## config.mk

```make
export PLATFORM = ihp-sg13g2
export DESIGN_NAME = debug_uart_fifo_tx_flat
export DESIGN_NICKNAME = d
export VERILOG_FILES = /design/src/rtl/debug_uart_fifo_tx_if.sv /design/src/rtl/debug_uart_fifo_tx.sv /design/src/flat_wrapper.sv
export SDC_FILE = /design/constraint.sdc
export NUM_CORES = 1
export LEC_CHECK = 0
export BUFFER_PORTS_ARGS = -buffer_cell sg13g2_buf_2
export CORE_MARGIN = 18
export CORE_UTILIZATION = 45
export DETAILED_ROUTE_END_ITERATION = 7
export HOLD_SLACK_MARGIN = 0.06
export MAX_ROUTING_LAYER = Metal4
export PLACE_DENSITY_LB_ADDON = 0.08
export SLEW_MARGIN = 5
export SYNTH_ARGS = -nofsm -noshare
export SYNTH_HDL_FRONTEND = slang
export SYNTH_SLANG_ARGS = --single-unit
```

## constraint.sdc

```tcl
create_clock -name clk -period 1.35 [get_ports clk]
set_input_delay 0.3375 -clock clk [delete_from_list [all_inputs] [get_ports clk]]
set_output_delay 0.3375 -clock clk [all_outputs]
set_load 0.005 [all_outputs]
```

## src/rtl/debug_uart_fifo_tx_if.sv

```systemverilog
// ----------------------------------------------------------------------------
// debug_uart_fifo_tx_if
//   tinyQV data-bus view of the debug UART transmitter.
//
//   addr          word select (bus addr[3:2]): 0 DATA, 1 STATUS, 2 CTRL, 3 rsvd
//   data_write_n  2'b11 = idle, any other value = write this cycle
//   data_read_n   2'b11 = idle, any other value = read this cycle
//   data_in       write data
//   data_out      read data, combinational from addr
//   data_ready    always 1: every access completes in one cycle
//
//   master = bus host (CPU / testbench), slave = peripheral.
// ----------------------------------------------------------------------------
interface debug_uart_fifo_tx_if;
  logic [1:0]  addr;
  logic [1:0]  data_write_n;
  logic [1:0]  data_read_n;
  logic [31:0] data_in;
  logic [31:0] data_out;
  logic        data_ready;

  modport master (
    output addr, data_write_n, data_read_n, data_in,
    input  data_out, data_ready
  );

  modport slave (
    input  addr, data_write_n, data_read_n, data_in,
    output data_out, data_ready
  );
endinterface

```

## src/rtl/debug_uart_fifo_tx.sv

```systemverilog
// ----------------------------------------------------------------------------
// debug_uart_fifo_tx
//   Debug UART transmitter with a byte FIFO, programmable baud divisor,
//   1 or 2 stop bits, sticky overflow flag and a FIFO-level interrupt.
//
//   Registers (word address on bus.addr):
//     0 DATA   W: push data_in[7:0] (dropped + overflow if full)   R: 0
//     1 STATUS R: {count @ [8+:CNT_W], overflow, empty, full, busy}
//              W: bit3 = 1 clears overflow
//     2 CTRL   R/W: [DIV_W-1:0] divisor, [16] two_stop, [27:24] thresh,
//              [31] irq_en
//     3 rsvd   R: 0, writes ignored
//
//   Ports:
//     clk       system clock
//     rst       synchronous reset, active high
//     bus       tinyQV peripheral bus (slave side)
//     uart_txd  serial output, idle high
//     tx_busy   FIFO non-empty or a frame in progress
//     irq       irq_en && (count <= thresh), registered
// ----------------------------------------------------------------------------
module debug_uart_fifo_tx #(
  parameter int CLOCK_MHZ    = 64,
  parameter int DEFAULT_BAUD = 4_000_000,
  parameter int DIV_W        = 12,
  parameter int FIFO_DEPTH   = 8
) (
  input  logic                       clk,
  input  logic                       rst,
  debug_uart_fifo_tx_if.slave        bus,
  output logic                       uart_txd,
  output logic                       tx_busy,
  output logic                       irq
);

  localparam int PTR_W = $clog2(FIFO_DEPTH);
  localparam int CNT_W = PTR_W + 1;
  localparam logic [DIV_W-1:0] RESET_DIV =
    DIV_W'(CLOCK_MHZ * 1_000_000 / DEFAULT_BAUD - 1);
  localparam logic [CNT_W-1:0] FULL_CNT = CNT_W'(FIFO_DEPTH);

  typedef enum logic [1:0] {ST_IDLE, ST_START, ST_DATA, ST_STOP} state_e;

  // Shifter state
  state_e           state_q, state_d;
  logic [7:0]       shift_q, shift_d;
  logic [2:0]       bit_cnt_q, bit_cnt_d;
  logic [DIV_W-1:0] baud_cnt_q, baud_cnt_d;
  logic [DIV_W-1:0] frame_div_q, frame_div_d;
  logic             frame_two_stop_q, frame_two_stop_d;

  // FIFO
  logic [7:0]       fifo_mem_q [FIFO_DEPTH];
  logic [7:0]       fifo_mem_d [FIFO_DEPTH];
  logic [PTR_W-1:0] rd_ptr_q, rd_ptr_d;
  logic [PTR_W-1:0] wr_ptr_q, wr_ptr_d;
  logic [CNT_W-1:0] count_q, count_d;
  logic             overflow_q, overflow_d;

  // Control register and interrupt
  logic [DIV_W-1:0] div_q, div_d;
  logic             two_stop_q, two_stop_d;
  logic [3:0]       thresh_q, thresh_d;
  logic             irq_en_q, irq_en_d;
  logic             irq_q, irq_d;

  logic wr_en, push_req, status_wr, ctrl_wr;
  logic fifo_full, fifo_empty, push, pop, baud_tick;
  logic [31:0] status_rd, ctrl_rd;

  // Reads have no side effects, so the read strobe and the undecoded
  // write-data bits are intentionally left unconsumed.
  logic unused_bus_bits;
  assign unused_bus_bits = &{1'b0, bus.data_read_n, bus.data_in};

  assign wr_en     = (bus.data_write_n != 2'b11);
  assign push_req  = wr_en && (bus.addr == 2'd0);
  assign status_wr = wr_en && (bus.addr == 2'd1);
  assign ctrl_wr   = wr_en && (bus.addr == 2'd2);

  assign fifo_full  = (count_q == FULL_CNT);
  assign fifo_empty = (count_q == '0);
  assign pop        = (state_q == ST_IDLE) && !fifo_empty;
  // The pop frees a slot in the same cycle, so a full FIFO still accepts.
  assign push       = push_req && (!fifo_full || pop);
  assign baud_tick  = (baud_cnt_q == frame_div_q);

  // --------------------------------------------------------------------------
  // Register-file / FIFO next state
  // --------------------------------------------------------------------------
  always_comb begin
    // NOTE: every variable gets a default first so no path leaves it
    // unassigned; otherwise synthesis would infer a latch to hold it.
    fifo_mem_d = fifo_mem_q;
    rd_ptr_d   = rd_ptr_q;
    wr_ptr_d   = wr_ptr_q;
    overflow_d = overflow_q;
    div_d      = div_q;
    two_stop_d = two_stop_q;
    thresh_d   = thresh_q;
    irq_en_d   = irq_en_q;

    if (push) begin
      fifo_mem_d[wr_ptr_q] = bus.data_in[7:0];
      wr_ptr_d             = wr_ptr_q + PTR_W'(1);
    end
    if (pop) begin
      rd_ptr_d = rd_ptr_q + PTR_W'(1);
    end
    count_d = count_q + CNT_W'(push) - CNT_W'(pop);

    // Setting has priority over a same-cycle software clear.
    if (push_req && !push) begin
      overflow_d = 1'b1;
    end else if (status_wr && bus.data_in[3]) begin
      overflow_d = 1'b0;
    end

    if (ctrl_wr) begin
      div_d      = bus.data_in[DIV_W-1:0];
      two_stop_d = bus.data_in[16];
      thresh_d   = bus.data_in[27:24];
      irq_en_d   = bus.data_in[31];
    end

    irq_d = irq_en_d && (32'(count_d) <= 32'(thresh_d));
  end

  // --------------------------------------------------------------------------
  // Shifter FSM: next state
  // --------------------------------------------------------------------------
  always_comb begin
    state_d          = state_q;
    shift_d          = shift_q;
    bit_cnt_d        = bit_cnt_q;
    frame_div_d      = frame_div_q;
    frame_two_stop_d = frame_two_stop_q;
    baud_cnt_d       = baud_tick ? '0 : baud_cnt_q + DIV_W'(1);

    unique case (state_q)
      ST_IDLE: begin
        baud_cnt_d = '0;
        if (pop) begin
          // Frame timing is frozen here; CTRL writes mid-frame wait.
          shift_d          = fifo_mem_q[rd_ptr_q];
          frame_div_d      = div_q;
          frame_two_stop_d = two_stop_q;
          bit_cnt_d        = '0;
          state_d          = ST_START;
        end
      end
      ST_START: begin
        if (baud_tick) state_d = ST_DATA;
      end
      ST_DATA: begin
        if (baud_tick) begin
          shift_d = {1'b0, shift_q[7:1]};
          if (bit_cnt_q == 3'd7) begin
            // bit_cnt is reused as "stop bits remaining minus one".
            bit_cnt_d = {2'b00, frame_two_stop_q};
            state_d   = ST_STOP;
          end else begin
            bit_cnt_d = bit_cnt_q + 3'd1;
          end
        end
      end
      ST_STOP: begin
        if (baud_tick) begin
          if (bit_cnt_q == '0) state_d = ST_IDLE;
          else                 bit_cnt_d = bit_cnt_q - 3'd1;
        end
      end
      default: state_d = ST_IDLE;
    endcase
  end

  // --------------------------------------------------------------------------
  // Shifter FSM: outputs
  // --------------------------------------------------------------------------
  always_comb begin
    unique case (state_q)
      ST_START: uart_txd = 1'b0;
      ST_DATA:  uart_txd = shift_q[0];
      default:  uart_txd = 1'b1;
    endcase
    tx_busy = !fifo_empty || (state_q != ST_IDLE);
    irq     = irq_q;
  end

  // --------------------------------------------------------------------------
  // Read mux
  // --------------------------------------------------------------------------
  always_comb begin
    status_rd              = '0;
    status_rd[0]           = tx_busy;
    status_rd[1]           = fifo_full;
    status_rd[2]           = fifo_empty;
    status_rd[3]           = overflow_q;
    status_rd[8 +: CNT_W]  = count_q;

    ctrl_rd                = '0;
    ctrl_rd[DIV_W-1:0]     = div_q;
    ctrl_rd[16]            = two_stop_q;
    ctrl_rd[27:24]         = thresh_q;
    ctrl_rd[31]            = irq_en_q;

    unique case (bus.addr)
      2'd1:    bus.data_out = status_rd;
      2'd2:    bus.data_out = ctrl_rd;
      default: bus.data_out = '0;
    endcase
  end

  assign bus.data_ready = 1'b1;

  // --------------------------------------------------------------------------
  // State registers
  // --------------------------------------------------------------------------
  // NOTE: sequential state uses non-blocking assignments so every flop
  // samples its pre-edge inputs, independent of statement order.
  always_ff @(posedge clk) begin
    if (rst) begin
      state_q          <= ST_IDLE;
      shift_q          <= '0;
      bit_cnt_q        <= '0;
      baud_cnt_q       <= '0;
      frame_div_q      <= RESET_DIV;
      frame_two_stop_q <= 1'b0;
      rd_ptr_q         <= '0;
      wr_ptr_q         <= '0;
      count_q          <= '0;
      overflow_q       <= 1'b0;
      div_q            <= RESET_DIV;
      two_stop_q       <= 1'b0;
      thresh_q         <= '0;
      irq_en_q         <= 1'b0;
      irq_q            <= 1'b0;
    end else begin
      state_q          <= state_d;
      shift_q          <= shift_d;
      bit_cnt_q        <= bit_cnt_d;
      baud_cnt_q       <= baud_cnt_d;
      frame_div_q      <= frame_div_d;
      frame_two_stop_q <= frame_two_stop_d;
      rd_ptr_q         <= rd_ptr_d;
      wr_ptr_q         <= wr_ptr_d;
      count_q          <= count_d;
      overflow_q       <= overflow_d;
      div_q            <= div_d;
      two_stop_q       <= two_stop_d;
      thresh_q         <= thresh_d;
      irq_en_q         <= irq_en_d;
      irq_q            <= irq_d;
    end
  end

  // NOTE: FIFO storage is deliberately not reset; the pointers and count
  // are, so stale entries can never be read and the array maps to plain RAM.
  always_ff @(posedge clk) begin
    fifo_mem_q <= fifo_mem_d;
  end

endmodule

```

## src/flat_wrapper.sv

```systemverilog
// flat-port wrapper written by rule: the top's interface ports become plain ports
module debug_uart_fifo_tx_flat 
#(
  parameter int CLOCK_MHZ    = 64,
  parameter int DEFAULT_BAUD = 4_000_000,
  parameter int DIV_W        = 12,
  parameter int FIFO_DEPTH   = 8
)
  (clk, rst, uart_txd, tx_busy, irq, bus_addr, bus_data_write_n, bus_data_read_n, bus_data_in, bus_data_out, bus_data_ready);
  debug_uart_fifo_tx_if bus_i ();
  input  logic clk;
  input  logic rst;
  output logic uart_txd;
  output logic tx_busy;
  output logic irq;
  input wire logic [$bits(bus_i.addr)-1:0] bus_addr;
  input wire logic [$bits(bus_i.data_write_n)-1:0] bus_data_write_n;
  input wire logic [$bits(bus_i.data_read_n)-1:0] bus_data_read_n;
  input wire logic [$bits(bus_i.data_in)-1:0] bus_data_in;
  output wire logic [$bits(bus_i.data_out)-1:0] bus_data_out;
  output wire logic [$bits(bus_i.data_ready)-1:0] bus_data_ready;
  assign bus_i.addr = bus_addr;
  assign bus_i.data_write_n = bus_data_write_n;
  assign bus_i.data_read_n = bus_data_read_n;
  assign bus_i.data_in = bus_data_in;
  assign bus_data_out = bus_i.data_out;
  assign bus_data_ready = bus_i.data_ready;
  debug_uart_fifo_tx #(.CLOCK_MHZ(CLOCK_MHZ), .DEFAULT_BAUD(DEFAULT_BAUD), .DIV_W(DIV_W), .FIFO_DEPTH(FIFO_DEPTH)) u_core (.clk(clk), .rst(rst), .bus(bus_i), .uart_txd(uart_txd), .tx_busy(tx_busy), .irq(irq));
endmodule
```

==> results.md, run 1 <==
- Largest net degree at the start of global routing: 17
- Critical Path Start Type: flop
- WHS Endpoint: u_core.div_q[8]
- Sw Ratio: 0.161
- Worst Reg-to-Reg Cells: 10
- CP top delay family: simple AND/OR/NAND/NOR gates
- Max-fanout violation count: 1
- Top Layer Used: Metal4
- CP max stage cell: dfrbpq_2
- Core Box Area: 0.0268 sq mm
- DR WL Metal3: 9350 um
- Fin Setup TNS: -0.0855 ns
- Antenna-violating nets left: 0
- Die width: 201 um
- Worst Hold Launch: bus_data_in[8]
- Crit Path Category: flop to primary output
- Antenna Cells: 0
- Vias per inst: 5.40
- Dominant synthesized flop cell: dfrbpq_1
- Syn avg cell area: between 15 and 20 sq um
- Cells after synthesis: 620
- Hold crit path type: input pin to flop
- Fin util: 0.589
- Ports: 76
- Yosys reg bits: 132
- Xor and xnor fraction of the mapped netlist area: 0.0379
- Top cell type by total area after synthesis: dfrbpq_1
- Drt pass-1 iters: 4
- TritonCTS clock tree: done
- Relative slew slack: 0.914
- 1st-iter DRT viols: between 150 and 200
- CP max stage delay: between 0.15 and 0.2 ns
- Clock power frac: 0.439
- Final hold violation count: 0
- Switching power: 1.82 mW
- # rows: 43
- CTS root buffer: buf_8
- Register area share after synthesis: 0.527
- Design area: around 0.016 sq mm
- Die H: a little over 200 um
- Wirelength per Cell: 23.5 um
- Worst setup EP type: primary output
- RSZ-0062 raised after global routing: true
- GRT Util Overall: 0.101
- Area Growth Syn to Fin: 28.5%
- Main combinational cell family by area after synthesis: multiplexers
- Top cell type's share of synthesized area: 0.527
- Setup ws final: -0.0400 ns
- Min Tclk post-route: 1.39 ns
- Maximum clock path buffer count: 3
- Peak VDD IR: 9.54 mV
- Final nets: 948
- Max FO, Critical Path: 3
- Synth unique cells: 38
- Initial Util: 0.458
- CP cell instances: nor3_2, and2_2, nand2_2, a22oi_1, inv_1, buf_2
- CTS buffer count: just under 50
- Status: finished, violations left
- Maxcap violations: 0
- Latest clock arrival within the worst-skew pair: 0.37 ns
- Max Fclk: 719 MHz
- Crit path arrival time: 1.05 ns
- Cell Area, Synth: about 0.012 sq mm
- Combinational power share: 0.057
- Layout Skew: 0.00451 ns
- Final Setup Violations: 3
- DP Area: 0.0139 sq mm
- GRT overflow: 0
- Initial antenna violation count: 0
- Dpl ws: -0.175 ns
- Buf/Inv on CP: 2
- CP required: 1.01 ns
- Vias in the first global route: 5,237
- First-pass GRT wire length: 33,900 um
- Overall power: about 11 mW
- Tap Count: 0
- Max Slew Vio Count: 0
- Post-synthesis compound-gate area fraction: 0.0569
- Final period util: 1.03
- Top post-synthesis cells by area: dfrbpq_1 (53%), mux2_1 (12%), mux4_1 (5.0%), nand2_1 (3.7%), a21oi_1 (3.6%)
- Metal4 WL: 157 um
- PortBufs: 44
- Routability Congestion: 0.586
- Hold Crit Depth: 3
- Reg-to-reg startpoint: u_core.count_q[0]
- DIE AREA: 0.0404 sq mm
- Fraction of the mapped netlist area in simple logic gates: 0.145
- Pint: 9.46 mW
- Clock tree sinks: 132
- Syn. warnings: 1
- H-tree depth: 5
- Reg-to-Reg End: u_core.fifo_mem_q[49]
- Wl on Metal2: 11,800 um
- Via count: 4,915
- Sequential Power Share: 0.504
- Pwr/cell area: 716 mW/mm^2
- Reg2reg setup slack: 0 ns
- Final wirelength: 21,400 um
- LEAKAGE: 795 nW
- Multiplexer share of the synthesized area: 0.167
- Post-DP HPWL: 15,900 um
- Ratio of cells with drive above 1 in the final layout: 0.178
- DRC: 0
- Failing checks: max-fanout violations, negative setup slack
- Clk slew on worst S/H paths: 0.02 ns
- Worst Tran Pin Value: 0.215 ns
## placed cells by master, fill, tap and decap left out, drive strengths merged, types with 7 or more instances in the layout
| master | synthesis | final |
|---|---|---|
| inv | 18 | 22 |
| buf | 63 | 204 |
| nor2b | 15 | 15 |
| and2 | 18 | 18 |
| a22oi | 8 | 8 |
| a21oi | 50 | 50 |
| or2 | 12 | 12 |
| nand2 | 65 | 65 |
| nor3 | 8 | 8 |
| xor2 | 8 | 8 |
| xnor2 | 24 | 24 |
| o21ai | 14 | 14 |
| mux2 | 79 | 79 |
| dfrbpq | 132 | 132 |
| nand3 | 9 | 9 |
| nand2b | 10 | 10 |
| nor2 | 38 | 38 |
| nand4 | 7 | 7 |
| tiehi | 1 | 133 |
| nor4 | 7 | 7 |
| mux4 | 16 | 16 |
| tielo | 1 | 14 |
## repair_timing
action                                  CTS  global route
resized for setup                        19            28
pin swaps                                 4            24
hold buffers                              0             0
endpoints found under the setup margin   23            66
setup buffers                             5            20
## power groups by stage
stage	Clock (mW)	Sequential (mW)	Combinational, mW
2_1_floorplan	0	5.68	0.494
3_3_place_gp	0	5.71	0.603
3_5_place_dp	0	5.72	0.615
4_1_cts	5.01	5.68	0.627
5_1_grt	5.21	5.70	0.720
6_report	4.95	5.68	0.648
## stage by stage
stage / std cells / hold WS [ns]
2_1_floorplan: 765 / 0.278
3_3_place_gp: 834 / 0.289
3_5_place_dp: 834 / 0.297
4_1_cts: 891 / 0.121
5_1_grt: 910 / 0.110
6_report: 910 / 0.142
## logic make-up (layout without fill, tap and decap cells)
family | count (synthesis) | after routing
multiplexers | 95 | 95
XOR/XNOR | 32 | 32
AND/OR/NAND/NOR | 204 | 204
buffers and inverters | 81 | 226
other | 2 | 147
AO/OA/AOI/OAI | 74 | 74
flip-flops | 132 | 132
## worst reg2reg max path, stage delays in order (launching register included)
cell and delay, ns:
dfrbpq_2 0.18, nor3_2 0.11, buf_1 0.09, buf_2 0.08, nand3b_1 0.10, buf_4 0.11, and2_2 0.10, buf_8 0.08
nand4_1 0.05, buf_4 0.15, mux2_1 0.18
## per-layer routing
metal | track usage | up-vias
Metal4 | 0 | 0
Metal5 | - | -
Metal2 | 0.181 | 2214
Metal1 | - | 2658
Metal3 | 0.117 | 43
## cells in the mapped netlist (7+ instances only)
cell and number:
a21oi_1 49, a22oi_1 8, and2_1 18, buf_1 33, buf_2 11, buf_4 12
dfrbpq_1 132, inv_1 18, mux2_1 79, mux4_1 16, nand2_1 63, nand2b_1 10
nand3_1 9, nand4_1 7, nor2_1 37, nor2b_1 15, nor3_1 7, o21ai_1 14
or2_1 12, xnor2_1 24, xor2_1 8
## final cells by class
cell class | count | area (sq um)
fillers | 1374 | 11000
inverters | 18 | 103
flip-flops and latches | 132 | 6480
clock inverters | 4 | 21.8
repair buffers | 155 | 1480
clock buffers | 49 | 1500
multi-input cells | 405 | 5110
tie cells | 147 | 1070
## sequential cells by signal, summed over array words and instances, names as in the netlist, 4 cells and up
signal / count
u_core.fifo_mem_q: 64
u_core.baud_cnt_q: 12
u_core.div_q: 12
u_core.frame_div_q: 12
u_core.shift_q: 8
u_core.count_q: 4
u_core.thresh_q: 4
## how the worst max path moves through the flow
stage,depth (start not counted),end,start
floorplan,8,u_core.fifo_mem_q[35],bus_data_write_n[1]
global placement,7,bus_data_out[2],bus_addr[1]
detailed placement,7,bus_data_out[10],bus_addr[1]
CTS,6,bus_data_out[0],u_core.count_q[0]
global route,6,bus_data_out[0],u_core.count_q[0]
finish,6,bus_data_out[0],u_core.count_q[0]
No activity file was read; power rests on OpenSTA's default activity.
==> inputs of run 2 (changes only) <==
--- a/config.mk
+++ b/config.mk
@@ -12,6 +12,7 @@
 export HOLD_SLACK_MARGIN = 0.06
 export MAX_ROUTING_LAYER = Metal4
 export PLACE_DENSITY_LB_ADDON = 0.08
+export SETUP_SLACK_MARGIN = 0.15
 export SLEW_MARGIN = 5
 export SYNTH_ARGS = -nofsm -noshare
 export SYNTH_HDL_FRONTEND = slang
==> constraint.sdc (replaced) <==
create_clock -name clk -period 1.38 [get_ports clk]
set_input_delay 0.345 -clock clk [delete_from_list [all_inputs] [get_ports clk]]
set_output_delay 0.345 -clock clk [all_outputs]
set_load 0.005 [all_outputs]
==> run 2 against run 1 <==
Against the previous run:
- largest power group unchanged
- clock power is 2% lower
- largest cell class unchanged
- clock skew is 0.0022 ns higher
- the flow still finishes with violations (max-fanout violations, negative setup slack)
- sequential share of layout area is 1.8 points lower
- register-to-register slack worse by 0.11 ns
- combinational power is 9.1% higher
- sequential cell count stayed put
- non-clock buffer count is 42 higher
==> results.md, run 2 (synthesis gave the netlist of run 1 again) <==
- Reg2reg setup slack: -0.11 ns (-0.11 ns)
- DRC: 0 (unchanged)
- GRT Util Overall: 0.107 (+0.00640)
- Fin util: 0.618 (+0.0290)
- CP Launch Point: u_core.count_q[2]
- Relative slew slack: 0.896 (-0.0180)
- Metal4 WL: 505 um (+220%)
- Initial Util: 0.458 (unchanged)
- Final hold violation count: 0 (unchanged)
- PortBufs: 44 (unchanged)
- Crit Path Category: flop to primary output
- Worst setup EP type: primary output
- Antenna-violating nets left: 0 (unchanged)
- Latest clock arrival within the worst-skew pair: 0.37 ns (about the same)
- Routability Congestion: 0.574 (-2.0%)
- Core Box Area: 0.0268 sq mm (unchanged)
- Final period util: 1.10
- Peak VDD IR: 9.01 mV (-5.6%)
- H-tree depth: 5 (unchanged)
- 1st-iter DRT viols: 249 (+59%)
- Ports: 76 (unchanged)
- Post-CTS Hold Fix Bufs: 0 (unchanged)
- CP required: 1.03 ns (+0.02 ns)
- Dpl ws: -0.141 ns (+0.0338 ns)
- Crit path arrival time: 1.17 ns (+0.12 ns)
- Vias in the first global route: 5,381 (+2.7%)
- First-pass GRT wire length: 35,900 um (+5.8%)
- Maximum clock path buffer count: 3 (unchanged)
- Die H: 201 um (unchanged)
- Reg-to-Reg End: u_core.fifo_mem_q[5]
- Most frequent cells in the layout: tiehi (133), dfrbpq_1 (116), buf_1 (99)
- Final wirelength: 23,300 um (+9.1%)
- DIE AREA: 0.0404 sq mm (unchanged)
- DR WL Metal3: 9770 um (+4.4%)
- Tap Count: 0 (unchanged)
- DP Area: 0.0139 sq mm (+0.16%)
- Die width: 201 um (unchanged)
- Reg-to-reg startpoint: u_core.count_q[2]
- TritonCTS clock tree: done
- Area Growth Syn to Fin: 34.8%
- Ratio of cells with drive above 1 in the final layout: 0.233 (+0.0552)
- Worst Reg-to-Reg Cells: 11 (+1)
- Maxcap violations: 0 (unchanged)
- GRT overflow: 0 (unchanged)
- CTS root buffer: buf_8
- Drt pass-1 iters: 4 (unchanged)
- Clk slew on worst S/H paths: 0.02 ns (about the same)
- Failing checks: max-fanout violations, negative setup slack
- Post-DP HPWL: 16,400 um (+3.1%)
- Max Fclk: 660 MHz
- Largest net degree at the start of global routing: 17 (unchanged)
- Max reg flops: 64 (unchanged)
- LEAKAGE: 766 nW (-3.6%)
- Max FO, Critical Path: 2 (-1)
- Largest Register: u_core.fifo_mem_q
- Commonest non-fill, non-tap cell in the layout: tiehi
- Worst Tran Pin Value: 0.261 ns (+0.0451 ns)
- Crit path to: bus_data_out[1]
- Max Slew Vio Count: 0 (unchanged)
- Clock tree sinks: 132 (unchanged)
- RSZ-0062 raised after global routing: true
- Wirelength per Cell: 24.5 um (+4.3%)
- Min Tclk post-route: around 1.5 ns
- Critical Path Start Type: flop
- Status: finished, violations left
- Vias per inst: 5.37 (-0.54%)
- Final nets: 990 (+4.4%)
- Antenna Cells: 0 (unchanged)
- CTS buffer count: 49 (unchanged)
- Fin cells: 952 (+4.6%)
- Layout Skew: 0.00674 ns (+0.00223 ns)
- Max-fanout violation count: 1 (unchanged)
- Design area: 0.0165 sq mm (+4.9%)
- # rows: 43 (unchanged)
- Pwr/cell area: 672 mW/mm^2 (-6.0%)
- Wl on Metal2: 13,000 um (+10%)
- Fin Setup TNS: -4.45 ns (-4.37 ns)
- Setup ws final: -0.135 ns (-0.0950 ns)
- Via count: 5,114 (+4.0%)
- Hold crit path type: input pin to flop
- Initial antenna violation count: 0 (unchanged)
- Final Setup Violations: 64 (+61)
- DP Cell Count: 832 (-0.24%)
run 2: worst min-delay path by stage:
stage | from | endpoint | slack, ns | cells after the start
after global routing | bus_data_in[16] | u_core.two_stop_q | 0.12 | 3
after global placement | u_core.shift_q[7] | u_core.shift_q[7] | 0.29 | 2
after detailed placement | u_core.shift_q[0] | u_core.shift_q[0] | 0.30 | 2
after CTS | bus_data_in[16] | u_core.two_stop_q | 0.12 | 3
final | bus_data_in[9] | u_core.div_q[9] | 0.15 | 3
after floorplan | u_core.frame_two_stop_q | u_core.frame_two_stop_q | 0.28 | 2
run 2: area by class of cell:
| type | instances | area [sq um] |
|---|---|---|
| tie | 147 | 1070 |
| clock inverter | 4 | 21.8 |
| timing repair buffer | 197 | 2120 |
| multi-input combinational | 405 | 5210 |
| sequential | 132 | 6500 |
| clock buffer | 49 | 1500 |
| inverter | 18 | 112 |
| fill | 1316 | 10200 |
run 2: power by group:
part / switching [mW] / internal [mW]
combinational: 0.310 / 0.397
clock: 1.41 / 3.44
sequential: 0.0864 / 5.47
run 2: stage by stage:
stage	hold WS [ns]	power (mW)
after floorplan	0.278	6.04
after global placement	0.290	6.18
after detailed placement	0.299	6.20
after CTS	0.116	11.1
after global routing	0.118	11.5
final	0.152	11.1
run 2: critical path, cell delays in order, from the launching register on:
cell	delay [ns]
dfrbpq_2	0.18
nor3_2	0.11
buf_2	0.11
buf_1	0.06
buf_1	0.07
buf_1	0.07
nand3_1	0.07
nand2_1	0.05
buf_2	0.08
run 2: repair_timing:
item / CTS / global route
setup endpoints to repair: 100 / 129
pin swaps: 37 / 36
setup buffers: 44 / 23
resized for setup: 76 / 52
cloned: 0 / 0
run 2: routing by layer:
layer   up-vias  share of wire  GRT usage
Metal1     2744              -          -
Metal3       99           0.42      0.121
Metal2     2271           0.56      0.196
Metal5        -              0          -
Metal4        0          0.022   0.000438
==> inputs of run 3 (changes only) <==
--- a/config.mk
+++ b/config.mk
@@ -5,6 +5,7 @@
 export SDC_FILE = /design/constraint.sdc
 export NUM_CORES = 1
 export LEC_CHECK = 0
+export ABC_CLOCK_PERIOD_IN_PS = 1380
 export BUFFER_PORTS_ARGS = -buffer_cell sg13g2_buf_2
 export CORE_MARGIN = 18
 export CORE_UTILIZATION = 45
==> constraint.sdc (replaced) <==
create_clock -name clk -period 1.38 [get_ports clk]
set_input_delay 0 -clock clk [delete_from_list [all_inputs] [get_ports clk]]
set_output_delay 0 -clock clk [all_outputs]
set_load 0.005 [all_outputs]
==> run 3 against run 2 <==
Against the previous run:
- the flow finishes with violations (max-fanout violations)
- worst setup slack better by 0.18 ns
- worst hold slack worse by 0.054 ns
- critical path depth down 1
- fmax up 14%
- core utilization down 1.3 points
- routed wire length down 5.8%
- via count down 2.2%
- register-to-register slack better by 0.16 ns
- non-clock buffer count down 28
- power down 0.14%
- cell count down 2.8%
- clock-buffer cell count up 1
==> results.md, run 3 (synthesis gave the netlist of run 1 again) <==
- LEAKAGE: 773 nW (+0.88%)
- Critical Path Start Type: flop
- Number of fillers in the final layout: 1,365 (+3.7%)
- Worst Tran Pin Value: 0.342 ns (+0.0812 ns)
- Relative slew slack: 0.864 (-0.0324)
- Min Tclk post-route: 1.33 ns (-0.183 ns)
- FF/Latch Area: 0.00650 sq mm (unchanged)
- CP cell instances: xnor2_1, nand4_1, nor3_2, buf_2, and4_1, mux2_1, and2_1
- CTS root buffer: buf_8
- DP Area: 0.0136 sq mm (-1.8%)
- Area Growth Syn to Fin: 32.0%
- CP Launch Point: u_core.frame_div_q[6]
- Clock tree sinks: 132 (unchanged)
- CP max stage delay: 0.19 ns (about the same)
- Final wirelength: 22,000 um (-5.8%)
- Ports: 76 (unchanged)
- Antenna-violating nets left: 0 (unchanged)
- Commonest non-fill, non-tap cell in the layout: tiehi
- Peak VDD IR: 13.6 mV (+51%)
- Buf/Inv on CP: 1 (-4)
- Core Box Area: 0.0268 sq mm (unchanged)
- Hold crit path type: input pin to flop
- Max reg flops: 64 (unchanged)
- Layout Skew: 0.0140 ns (+0.00723 ns)
- Post-DP HPWL: 15,800 um (-3.5%)
- Worst Reg-to-Reg Cells: 7 (-4)
- GRT Util Overall: 0.102 (-0.00500)
- CTS buffer count: 49 (unchanged)
- Vias per inst: 5.40 (+0.60%)
- GRT overflow: 0 (unchanged)
- Status: finished, violations left
- Area of the multi-input gates: 0.00516 sq mm (-1.0%)
- Ratio of cells with drive above 1 in the final layout: 0.198 (-0.0354)
- Reg2reg setup slack: 0.05 ns (+0.16 ns)
- Clk slew on worst S/H paths: 0.03 ns (about the same)
- Largest net degree at the start of global routing: 17 (unchanged)
- Max Slew Vio Count: 0 (unchanged)
- Final nets: 962 (-2.8%)
- DRC: 0 (unchanged)
- PortBufs: 44 (unchanged)
- Reg-to-Reg End: u_core.bit_cnt_q[2]
- Metal4 WL: 248 um (-51%)
- DIE AREA: 0.0404 sq mm (unchanged)
- Max Fclk: 751 MHz (+14%)
- Overall power: 11.1 mW (-0.14%)
- Final hold violation count: 0 (unchanged)
- Maximum clock path buffer count: 3 (unchanged)
- Initial Util: 0.458 (unchanged)
- Worst setup EP type: flop
- Max-fanout violation count: 1 (unchanged)
- Antenna Cells: 0 (unchanged)
- CP max stage cell: nor3_2
- DP Cell Count: 809 (-2.8%)
- Max FO, Critical Path: 3 (+1)
- DR WL Metal3: 9470 um (-3.0%)
- CP required: 1.64 ns (+0.61 ns)
- Final period util: 0.965 (-0.133)
- Worst Hold Launch: bus_data_write_n[0]
- Latest clock arrival within the worst-skew pair: 0.37 ns (about the same)
- Die width: 201 um (unchanged)
- Final Setup Violations: 0 (-100%)
- CP top delay family: simple AND/OR/NAND/NOR gates
- Initial antenna violation count: 0 (unchanged)
- Pwr/cell area: 686 mW/mm^2 (+2.0%)
- Routability Congestion: 0.585 (+1.9%)
- Reg-to-reg startpoint: u_core.frame_div_q[6]
- Crit Path Category: flop to flop
- Wirelength per Cell: 23.7 um (-3.0%)
- WP depth: 7 (-1)
- Largest Register: u_core.fifo_mem_q
- Die H: 201 um (unchanged)
- Design area: 0.0162 sq mm (-2.1%)
- First-pass GRT wire length: 34,600 um (-3.7%)
- Most frequent cells in the layout: tiehi (133), dfrbpq_1 (116), mux2_1 (79)
- Crit path to: u_core.bit_cnt_q[2]
- Fin cells: 925 (-2.8%)
- 1st-iter DRT viols: 161 (-35%)
- RSZ-0062 raised after global routing: true
- Vias in the first global route: 5,306 (-1.4%)
- Crit path arrival time: 1.59 ns (+0.42 ns)
- Via count: 4,999 (-2.2%)
- Failing checks: max-fanout violations
- # rows: 43 (unchanged)
- Drt pass-1 iters: 4 (unchanged)
- Tap Count: 0 (unchanged)
- Maxcap violations: 0 (unchanged)
- Fin Setup TNS: 0 ns (+4.45 ns)
- Wl on Metal2: 12,200 um (-6.1%)
- H-tree depth: 5 (unchanged)
- TritonCTS clock tree: done
-- run 3: area by class of cell --
class,instances,share of cell area
Clock buffer,50,0.0933
Clock inverter,4,0.00134
Inverter,18,0.00616
Multi-Input combinational cell,405,0.319
Sequential cell,132,0.401
Tie cell,147,0.0659
Timing Repair Buffer,169,0.114
-- run 3: per-layer routing --
layer | vias up | part of all wire | track usage
Metal2 | 2265 | 0.56 | 0.185
Metal1 | 2685 | - | -
Metal3 | 49 | 0.43 | 0.118
Metal5 | - | 0 | -
Metal4 | 0 | 0.011 | 0
-- run 3: stage by stage --
stage | worst slack [ns] | util | hold slack [ns]
global route | 0.00482 | 0.605 | 0.0951
CTS | 0.0966 | 0.589 | 0.0744
finish | 0.0483 | 0.605 | 0.0973
detailed placement | 0.0257 | 0.509 | 0.177
global placement | 0.0503 | 0.509 | 0.173
floorplan | 0.104 | - | 0.106
-- run 3: where the power goes --
| part | switching (mW) | internal [mW] | total (mW) |
|---|---|---|---|
| registers | 0.0829 | 5.47 | 5.55 |
| logic | 0.297 | 0.381 | 0.678 |
| clock network | 1.42 | 3.45 | 4.87 |
-- run 3: worst min path at each step --
stage | endpoint | slack (ns) | cells past startpoint
final | u_core.overflow_q | 0.1 | 5
after global routing | u_core.overflow_q | 0.1 | 5
after CTS | u_core.overflow_q | 0.07 | 5
after detailed placement | u_core.div_q[11] | 0.18 | 3
after global placement | u_core.div_q[11] | 0.17 | 3
after floorplan | u_core.div_q[10] | 0.11 | 2
-- run 3: tightest hold or removal path: cells and delay by family --
| family | cells | cell delay [ns] |
|---|---|---|
| buffers and inverters | 1 | 0.06 |
| AO/OA/AOI/OAI | 3 | 0.34 |
| AND/OR/NAND/NOR | 1 | 0.04 |
-- run 3: repair_timing --
action | 4_1_cts | 5_1_grt
endpoints found under the setup margin | 96 | 93
cloned | 0 | 0
hold endpoints to repair | 110 | 0
hold buffers | 24 | 0
pin swaps | 20 | 32
setup buffers | 13 | 25
resized for setup | 26 | 50
